`config.mk`:
```
export PLATFORM = ihp-sg13g2
export DESIGN_NAME = drive_output_stage
export DESIGN_NICKNAME = d
export VERILOG_FILES = /design/src/rtl/drive_output_stage.sv
export SDC_FILE = /design/constraint.sdc
export NUM_CORES = 1
export LEC_CHECK = 0
export ABC_AREA = 1
export BUFFER_PORTS_ARGS = -buffer_cell sg13g2_buf_2
export CORE_ASPECT_RATIO = 0.5
export CORE_MARGIN = 25
export CORE_UTILIZATION = 55
export CTS_BUF_LIST = sg13g2_buf_8
export CTS_CLUSTER_DIAMETER = 40
export CTS_CLUSTER_SIZE = 8
export DETAILED_ROUTE_END_ITERATION = 8
export PLACE_DENSITY = 0.83
export SETUP_SLACK_MARGIN = 0.1
export SLEW_MARGIN = 10
export SYNTH_ARGS = -nofsm -noshare
export SYNTH_HDL_FRONTEND = slang
export SYNTH_SLANG_ARGS = --single-unit
```
`constraint.sdc`:
```
create_clock -name clock -period 1.4 [get_ports clock]
set_input_delay 0.21 -clock clock [delete_from_list [all_inputs] [get_ports clock]]
set_output_delay 0.21 -clock clock [all_outputs]
set_load 0.01 [all_outputs]
```
`src/rtl/drive_output_stage.sv`:
```
// drive_output_stage: fetches row/col pattern words on address change, muxes per channel, drives registered outputs with polarity and optional dead-time (macro DRIVE_OUTPUT_DEADTIME_EN); ports: clock, reset, row_select, col_select, output_active, inverter_select, row_col_select, mem_rd_en, mem_addr, mem_rd_data, drive_out, pattern_valid, fetch_busy
module drive_output_stage #(
    parameter int MEM_ADDRESS_LENGTH = 7,
    parameter int DEAD_CYCLES = 4
) (
    input  logic                          clock,
    input  logic                          reset,
    input  logic [MEM_ADDRESS_LENGTH-1:0] row_select,
    input  logic [MEM_ADDRESS_LENGTH-1:0] col_select,
    input  logic                          output_active,
    input  logic [15:0]                   inverter_select,
    input  logic [15:0]                   row_col_select,
    output logic                          mem_rd_en,
    output logic [MEM_ADDRESS_LENGTH:0]   mem_addr,
    input  logic [15:0]                   mem_rd_data,
    output logic [15:0]                   drive_out,
    output logic                          pattern_valid,
    output logic                          fetch_busy
);
    localparam int AW = MEM_ADDRESS_LENGTH;
    if (DEAD_CYCLES < 1 || DEAD_CYCLES > 255) begin : g_bad_dead_cycles
        $error("DEAD_CYCLES must be within 1..255");
    end
    typedef enum logic [2:0] {
        IDLE,
        RD_ROW,
        RD_COL,
        LATCH
`ifdef DRIVE_OUTPUT_DEADTIME_EN
        , DEAD
`endif
    } state_t;
    state_t state, state_d;
    logic [AW-1:0] row_q, col_q, frow_q, fcol_q;
    logic first_q, pending_q, commit, chg;
    logic [15:0] row_word, next_pattern, commit_pat, pattern_q, dead_mask;
    assign chg = (row_select != row_q) || (col_select != col_q);
    assign next_pattern = (row_col_select & mem_rd_data) | (~row_col_select & row_word);
    assign fetch_busy = (state != IDLE);
`ifdef DRIVE_OUTPUT_DEADTIME_EN
    logic load_dead;
    logic [7:0] dead_cnt;
    logic [15:0] next_q;
    assign commit_pat = (state == DEAD) ? next_q : next_pattern;
    always_ff @(posedge clock) begin
        if (reset) begin
            dead_mask <= '0;
            dead_cnt <= '0;
            next_q <= '0;
        end else if (load_dead) begin
            dead_mask <= pattern_q ^ next_pattern;
            dead_cnt <= 8'(DEAD_CYCLES - 1);
            next_q <= next_pattern;
        end else if (state == DEAD) begin
            dead_cnt <= dead_cnt - 8'd1;
            dead_mask <= commit ? 16'h0 : dead_mask;
        end
    end
`else
    assign dead_mask = '0;
    assign commit_pat = next_pattern;
`endif
    always_comb begin
        state_d = state;
        mem_rd_en = 1'b0;
        mem_addr = '0;
        commit = 1'b0;
`ifdef DRIVE_OUTPUT_DEADTIME_EN
        load_dead = 1'b0;
`endif
        case (state)
            IDLE: state_d = (chg || first_q || pending_q) ? RD_ROW : IDLE;
            RD_ROW: begin
                mem_rd_en = 1'b1;
                mem_addr = {1'b0, frow_q};
                state_d = RD_COL;
            end
            RD_COL: begin
                mem_rd_en = 1'b1;
                mem_addr = {1'b1, fcol_q};
                state_d = LATCH;
            end
            LATCH: begin
                // a stale fetch is thrown away and restarted from the live address
                if (pending_q || chg) state_d = RD_ROW;
`ifdef DRIVE_OUTPUT_DEADTIME_EN
                else if (next_pattern != pattern_q) begin
                    load_dead = 1'b1;
                    state_d = DEAD;
                end
`endif
                else begin
                    commit = 1'b1;
                    state_d = IDLE;
                end
            end
`ifdef DRIVE_OUTPUT_DEADTIME_EN
            DEAD: if (dead_cnt == 8'd0) begin
                commit = 1'b1;
                state_d = IDLE;
            end
`endif
            default: state_d = IDLE;
        endcase
    end
    always_ff @(posedge clock) begin
        if (reset) begin
            state <= IDLE;
            row_q <= '0;
            col_q <= '0;
            frow_q <= '0;
            fcol_q <= '0;
            first_q <= 1'b1;
            pending_q <= 1'b0;
            row_word <= '0;
            pattern_q <= '0;
            pattern_valid <= 1'b0;
            drive_out <= '0;
        end else begin
            state <= state_d;
            row_q <= row_select;
            col_q <= col_select;
            // RD_ROW is only ever entered, never held, so state_d==RD_ROW marks entry
            if (state_d == RD_ROW) begin
                frow_q <= row_select;
                fcol_q <= col_select;
                first_q <= 1'b0;
                pending_q <= 1'b0;
            end else if (chg) begin
                pending_q <= 1'b1;
            end
            if (state == RD_COL) row_word <= mem_rd_data;
            if (commit) begin
                pattern_q <= commit_pat;
                pattern_valid <= 1'b1;
            end
            drive_out <= (pattern_q & {16{output_active}} & ~dead_mask) ^ inverter_select;
        end
    end
endmodule

```
==> results of run 1 <==
[registers in the layout (all words and copies together), names as in the netlist, 2 cells and up]
name,flops
drive_out,16
frow_q,7
row_word,16
col_q,7
fcol_q,7
pattern_q,16
state,2
row_q,7
[cell families after synthesis]
family	share of synthesized area, %
AOI/OAI and AO/OA	16.2
xor gates and xnor gates	2.77
buffers and inverters	6.78
DFF	58.3
other	0.107
and+or+nand+nor	15.8
[cell type report]
class                   count  area, sq um
tie cells                  81          588
inverters                  47          263
repair buffers            122         1070
clock inverters            15         81.6
clock buffers              17          401
flip-flops and latches     81         3970
multi-input cells         259         2380
fillers                   512         3070
[worst max-delay path: stages (launching register included)]
cell and delay [ns]:
dfrbpq_1 0.22, inv_1 0.07, nor2_2 0.14, nor2_2 0.11, buf_2 0.13, inv_1 0.04, buf_2 0.08
[stage by stage]
step,setup slack [ns],hold slack (ns)
after CTS,0.123,0.137
after detailed placement,0.0484,0.280
final,0.172,0.148
after global placement,0.139,0.271
after global routing,0.0760,0.133
after floorplan,0.330,0.261
[path summary, 6_finish.rpt]
path / from / to / slack [ns]
min reg2reg: fcol_q[6] / fcol_q[6] / 0.29
max reg2reg: row_q[5] / pattern_q[2] / 0.22
min: reset / state[1] / 0.15
max: state[1] / mem_rd_en / 0.17
[metal layers]
layer	vias up	part of all wire [%]	global-route usage, %
Metal4	0	1.7	0.0344
Metal3	51	41	10.1
Metal5	-	0	0
Metal1	1731	-	-
Metal2	1328	57	18.0
[Yosys cell counts]
cell / count / area (sq um)
a21o_1: 1 / 12.7
nand3_1: 2 / 18.1
inv_1: 46 / 250
nand2_2: 4 / 43.5
a21oi_1: 75 / 680
nor2_2: 4 / 43.5
nand2_1: 40 / 290
tiehi: 1 / 7.26
and3_1: 16 / 203
a21oi_2: 3 / 43.5
o21ai_1: 40 / 363
buf_8: 1 / 23.6
nor3_1: 17 / 154
nand3b_1: 1 / 12.7
buf_2: 5 / 45.4
xnor2_1: 3 / 43.5
xor2_1: 10 / 145
inv_4: 1 / 10.9
buf_4: 1 / 14.5
dfrbpq_1: 81 / 3970
buf_1: 16 / 116
nor2_1: 43 / 312
[repair_timing]
action                                  CTS  global route
gates resized for setup                   3             9
setup buffers                             0             1
pin swaps                                 0             2
endpoints found under the setup margin    9            18
[power by group through the flow]
| stage | Clock [mW] | Sequential, mW | Combinational [mW] |
|---|---|---|---|
| 2_1_floorplan | 0 | 3.36 | 0.228 |
| 3_3_place_gp | 0 | 3.36 | 0.392 |
| 3_5_place_dp | 0 | 3.37 | 0.403 |
| 4_1_cts | 1.58 | 3.34 | 0.407 |
| 5_1_grt | 1.68 | 3.35 | 0.469 |
| 6_report | 1.54 | 3.34 | 0.416 |
==> metrics.cfg, run 1 <==
[place]
place_area_sq_um=8240
dp_hpwl_um=10500
portBuffers=91
gp_congestion=0.527
dp.cells=589

[yosys]
yosysWarningCount=1
ys_ff_latch=81
seq_area_frac_synth_pct=58.3
synth.avg_cell_area_sq_um=16.6
syn_area_sq_um=6800
synth_cells=411
synth.distinct_cells=22

[finish]
final_cell_area_sq_um=8760
antenna_cells=0
final_cells=622
layout_commonest_cell=buf_2
final_nets=674
final_core_util_pct=74.0
final_cell_mix=100 x buf_2, 81 x dfrbpq_1, 81 x tiehi
layout-drive-gt1-share_pct=21.9
area_delta_synth_final_pct=28.8

[hold_path]
whs_path_depth=2
hold_path_class=input pin to register

[power]
ir_drop_v=0.0197
pwr-share-comb_pct=7.9
p_sw_mw=0.911
p_int_mw=4.38
fin_total_pwr_mw=5.30
power_frac_seq_pct=63.1
p_per_area_nw_per_um2=604
p_leak_nw=249
clockPowerShare_pct=29.1
p_sw_share_pct=17.2

[route]
drtAntennaViolNets=0
wl_per_cell_um=21.3
vias_per_cell=5.00
wl_metal2_um=7540
firstDrtPassIters=4
routed_wirelength_um=13200
drt_iter0_markers=181
wl_metal4_um=224
via_count=3110
drc=0
wl_metal3_um=5460

[timing]
tns_ns=0
slew_violations=0
fin_crit_ns=1.23
tightest_slew_ns=0.182
fmax_mhz=815
setup_viol=0
finalCritPeriodShare_pct=87.7
rsz0062_at_grt=true
drv_fanout=1
clock_skew_ns=0.00394
timing.slew.headroom_pct=92.7
finalHoldViolations=0

[global_routing]
grt_usage_pct=6.78
grt_overflow=0
antenna_found_initial=0
grt_pass1_vias=3156
grt_pass1_wl_um=20100
grt_max_degree=17

[clock_tree]
cts_htree_levels=4
clockBufferDepth=2
cts_tree=done
clk_latency_ns=0.23
clock_sink_count=81
cts-hold-fix-buffers=0
cts_inserted_buffers=17
clk_pin_slew_worst_paths_ns=0.03
clockRootBuffer=buf_8

[run_status]
status=finished, violations left
violations=max-fanout violations

[floorplan]
num_tap_cells=0
die_w_um=207
dieHeight_um=129
fp.coreArea_sq_um=11800
initial_core_util_pct=57.5
io_pins=92
dieArea_sq_um=26700
rows=20

[job]
cap_violations=0

[worst_setup_path]
crit_arrival_ns=1.02
worstPathMaxFanout=6
path_class=register to output port
ff2ff_path_depth=10
cp-end-kind=output port
critical_path.startpoint_type=register
required_ns=1.19

(Power assumes the default switching activity.)
==> run 2: changes to the inputs <==
- PLACE_DENSITY: 0.83 -> unset
- PLACE_DENSITY_LB_ADDON: unset -> 0.05
==> run 2 against run 1 <==
The run still ends with max-fanout violations unresolved. Cell count grew 0.64%. Register-to-register slack lost 0.03 ns. Wire length shrank 4.0%. First-iteration DRC count shrank 24%. Fmax shrank 3.1%. Worst setup slack lost 0.040 ns. Die area is the same. Critical path depth is the same. Clock power is essentially flat. Flip-flop and latch count is the same.
==> metrics.cfg, run 2 (synthesis gave the netlist of run 1 again) <==
[clock_tree]
cts-hold-fix-buffers=0
cts_tree=done
clockRootBuffer=buf_8
clk_latency_ns=0.24
cts_inserted_buffers=17
clk_pin_slew_worst_paths_ns=0.03
cts_htree_levels=4
clockBufferDepth=2
clock_sink_count=81

[worst_setup_path]
cp-end-kind=output port
path_class=register to output port
required_ns=1.19
crit_arrival_ns=1.06
worstPathMaxFanout=7
r2r-start=col_q[1]
timing.rr.end=frow_q[1]
ff2ff_path_depth=9
critical_path.startpoint_type=register
r2r_slack_ns=0.19

[global_routing]
grt_pass1_vias=3208
grt_usage_pct=6.73
grt_pass1_wl_um=19700
antenna_found_initial=0
grt_max_degree=17
grt_overflow=0

[hold_path]
min_delay_worst_endpoint=drive_out[3]
whs_path_depth=3
min-delay-start=inverter_select[3]
hold_path_class=input pin to register

[floorplan]
initial_core_util_pct=57.5
fp.coreArea_sq_um=11800
die_w_um=207
dieHeight_um=129
io_pins=92
rows=20
num_tap_cells=0
dieArea_sq_um=26700

[finish]
final_nets=678
final_cell_mix=100 x buf_2, 81 x dfrbpq_1, 81 x tiehi
top_regs=drive_out (16), pattern_q (16), row_word (16)
layout-drive-gt1-share_pct=21.1
area_delta_synth_final_pct=29.0
antenna_cells=0
layout_commonest_cell=buf_2
final_cells=626

[route]
drt_iter0_markers=138
wl_per_cell_um=20.3
drtAntennaViolNets=0
vias_per_cell=4.86
wl_metal4_um=127
drc=0
firstDrtPassIters=4
via_count=3045
wl_metal2_um=6700
wl_metal3_um=5850
routed_wirelength_um=12700

[timing]
tns_ns=0
hold_ws_ns=0.148
fin_crit_ns=1.27
tightest_slew_ns=0.168
rsz0062_at_grt=true
drv_fanout=1
timing.slew.headroom_pct=93.3
finalCritPeriodShare_pct=90.5
setup_viol=0
clock_skew_ns=0.0129
fmax_mhz=789
slew_violations=0
setup_ws_ns=0.133
finalHoldViolations=0

[run_status]
violations=max-fanout violations
status=finished, violations left

[power]
p_leak_nw=243
p_per_area_nw_per_um2=603
ir_drop_v=0.00686

[place]
portBuffers=91
post-place-ws_ns=0.0669
dp.cells=592
dp_hpwl_um=10200
gp_congestion=0.529

[job]
cap_violations=0

## run 2: changes by cell type in the layout (fill, tap and decap cells not counted)
cell / previous run / this run
nor2_1: 39 / 42
nand2_2: 5 / 4
nor2_2: 8 / 5
nand2_1: 39 / 40
buf_1: 21 / 25
## run 2: per-layer routing
| metal | part of all wire [%] | global-route usage, % |
|---|---|---|
| Metal2 | 53 | 16.1 |
| Metal3 | 46 | 11.4 |
| Metal4 | 1.0 | 0 |
| Metal5 | 0.039 | 0 |
## run 2: cell type report
type	count	area (sq um)
clock inverters	15	81.6
fillers	540	3060
flip-flops and latches	81	3970
inverters	47	263
clock buffers	17	401
multi-input cells	259	2370
repair buffers	126	1100
tie cells	81	588
## run 2: stage by stage
| stage | power [mW] | area [sq um] | utilization [%] |
|---|---|---|---|
| finish | 5.29 | 8770 | 74.2 |
| global route | 5.50 | 8770 | 74.2 |
| CTS | 5.32 | 8750 | 74.0 |
| detailed placement | 3.77 | 8260 | 69.8 |
| global placement | 3.76 | 8260 | 69.8 |
| floorplan | 3.59 | 7380 | - |
## run 2: what timing repair did
| action | CTS | global route |
|---|---|---|
| setup endpoints to repair | 8 | 22 |
| gates resized for setup | 2 | 5 |
| pin swaps | 0 | 1 |
| cloned | 0 | 0 |
| setup buffers | 0 | 2 |
## run 2: how the worst max path moves through the flow
stage	startpoint	end	slack, ns	depth (start not counted)
global placement	col_select[1]	pattern_q[15]	0.07	11
finish	state[1]	mem_rd_en	0.13	6
floorplan	row_select[5]	frow_q[0]	0.33	10
detailed placement	col_select[1]	frow_q[1]	0.07	10
global route	state[1]	mem_rd_en	0.04	6
CTS	state[1]	mem_rd_en	0.11	6
## run 2: critical path, stage by stage (launching register included)
cell      delay [ns]
dfrbpq_1        0.21
inv_1           0.06
nor2_2          0.07
nor2_2          0.15
buf_1           0.20
inv_1           0.06
buf_2           0.09
## run 2: report_power, final
| group | switching (mW) | internal (mW) |
|---|---|---|
| logic | 0.239 | 0.170 |
| registers | 0.0423 | 3.30 |
| clock network | 0.626 | 0.915 |
==> run 3: changes to the inputs <==
- BUFFER_PORTS_ARGS: -buffer_cell sg13g2_buf_2 -> -buffer_cell sg13g2_buf_4
==> run 3 against run 2 <==
The run still ends with max-fanout violations unresolved. Worst hold slack lost 0.027 ns. Cell count up 0.32%. Non-clock buffer count rose by 2. Fmax rose by 4.8%. Largest power group unchanged. Count of clock-buffer cells in the layout is the same. Clock skew decreased by 0.0093 ns. Combinational power increased by 19%. Register-to-register slack barely moved. Global-route usage up 0.24 points.
==> metrics.cfg, run 3 (synthesis gave the netlist of run 1 again) <==
[global_routing]
grt_max_degree=17
grt_pass1_wl_um=20600
grt_overflow=0
grt_usage_pct=6.98
gr-usage-metal2_pct=17.4
grt_pass1_vias=3251
grt-busiest-layer=Metal2
metal3_usage_pct=11.2
metal4_usage_pct=0
antenna_found_initial=0

[place]
post-place-ws_ns=0.0587
gp_congestion=0.530
dp_hpwl_um=10600
portBuffers=91

[timing]
setup_viol=0
setup_ws_ns=0.191
finalCritPeriodShare_pct=86.4
fmax_mhz=827
slew_violations=0
finalHoldViolations=0
tightest_slew_ns=0.171
drv_fanout=1
clock_skew_ns=0.00364
timing.slew.headroom_pct=93.2
tns_ns=0
fin_crit_ns=1.21
rsz0062_at_grt=true

[finish]
antenna_cells=0
final_core_util_pct=78.8
final_cell_mix=94 x buf_4, 81 x tiehi, 80 x dfrbpq_1
register_area_sq_um=3970
top_regs=drive_out (16), pattern_q (16), row_word (16)
area_delta_synth_final_pct=37.1
nFillCells=512
layout_commonest_cell=buf_4
multi_input_area_sq_um=2380
layout-drive-gt1-share_pct=21.8
final_nets=680

[worst_setup_path]
critical_path.startpoint=col_q[2]
path_class=register to register
required_ns=1.50
worstPathMaxFanout=7
critical_path.startpoint_type=register
cp-end-kind=register
crit_arrival_ns=1.31
r2r-start=col_q[2]

[route]
drtAntennaViolNets=0
via_count=3129
wl_metal3_um=5800
vias_per_cell=4.98
wl_metal4_um=190
wl_metal2_um=7240
drt_iter0_markers=189
routed_wirelength_um=13200
wl_per_cell_um=21.1
firstDrtPassIters=4
drc=0

[hold_path]
hold_path_class=input pin to register
min-delay-start=reset

[power]
ir_drop_v=0.00950
p_leak_nw=220
p_per_area_nw_per_um2=576

[clock_tree]
clockBufferDepth=2
clock_sink_count=81
cts_tree=done
cts_htree_levels=4
clk_pin_slew_worst_paths_ns=0.03
cts-hold-fix-buffers=0
clk_latency_ns=0.23
clockRootBuffer=buf_8
cts_inserted_buffers=17

[floorplan]
die_w_um=207
fp.coreArea_sq_um=11800
dieHeight_um=129
dieArea_sq_um=26700
rows=20
initial_core_util_pct=57.5
num_tap_cells=0
io_pins=92

[job]
cap_violations=0

[run_status]
violations=max-fanout violations
status=finished, violations left

[run 3: cell types whose count changed in the layout (fill, tap and decap cells not counted)]
cell,before,now
buf_2,100,8
buf_4,1,94
buf_8,17,18
dfrbpq_1,81,80
dfrbpq_2,0,1
inv_2,1,0
inv_4,1,2
nand2_1,40,39
nand2_2,4,5
nor2_1,42,41
nor2_2,5,6
[run 3: repair_timing]
item	4_1_cts	5_1_grt
pin swaps	0	6
setup buffers	0	5
setup endpoints to repair	5	30
resized for setup	4	11
[run 3: path summary, 6_finish.rpt]
path,endpoint,slack [ns],cells after the start
max,frow_q[1],0.19,10
min,state[1],0.12,2
max reg2reg,frow_q[1],0.19,10
min reg2reg,frow_q[2],0.28,2
[run 3: layer usage]
| metal | vias up | share of wire, % |
|---|---|---|
| Metal5 | - | 0 |
| Metal4 | 0 | 1.4 |
| Metal3 | 48 | 44 |
| Metal2 | 1328 | 55 |
| Metal1 | 1753 | - |
[run 3: layout make-up]
type / instances / area share [%]
Clock buffer: 17 / 4.30
Clock inverter: 15 / 0.875
Sequential cell: 81 / 42.6
Multi-Input combinational cell: 259 / 25.5
Timing Repair Buffer: 128 / 17.6
Inverter: 47 / 2.86
Tie cell: 81 / 6.30
[run 3: power breakdown]
| group | internal, mW | switching (mW) | total, mW |
|---|---|---|---|
| logic | 0.240 | 0.246 | 0.487 |
| registers | 3.30 | 0.0453 | 3.34 |
| clock network | 0.916 | 0.625 | 1.54 |
| total | 4.45 | 0.916 | 5.37 |
[run 3: metrics by stage]
step	power, mW	hold slack [ns]	cell area, sq um	cells
global route	5.56	0.102	9330	628
detailed placement	3.84	0.278	8760	591
CTS	5.38	0.112	9250	623
finish	5.37	0.120	9330	628
floorplan	3.59	0.261	7380	491
global placement	3.82	0.271	8760	591
[run 3: critical path, cell delays in order, from the launching register on]
cell and delay (ns):
dfrbpq_1 0.18, nand2_2 0.04, nand2_2 0.04, nor2_1 0.09, nand2_1 0.08, nor2_2 0.10, nand3_1 0.14, nand2_2 0.06
nand2_2 0.12, buf_2 0.13, a21oi_1 0.09
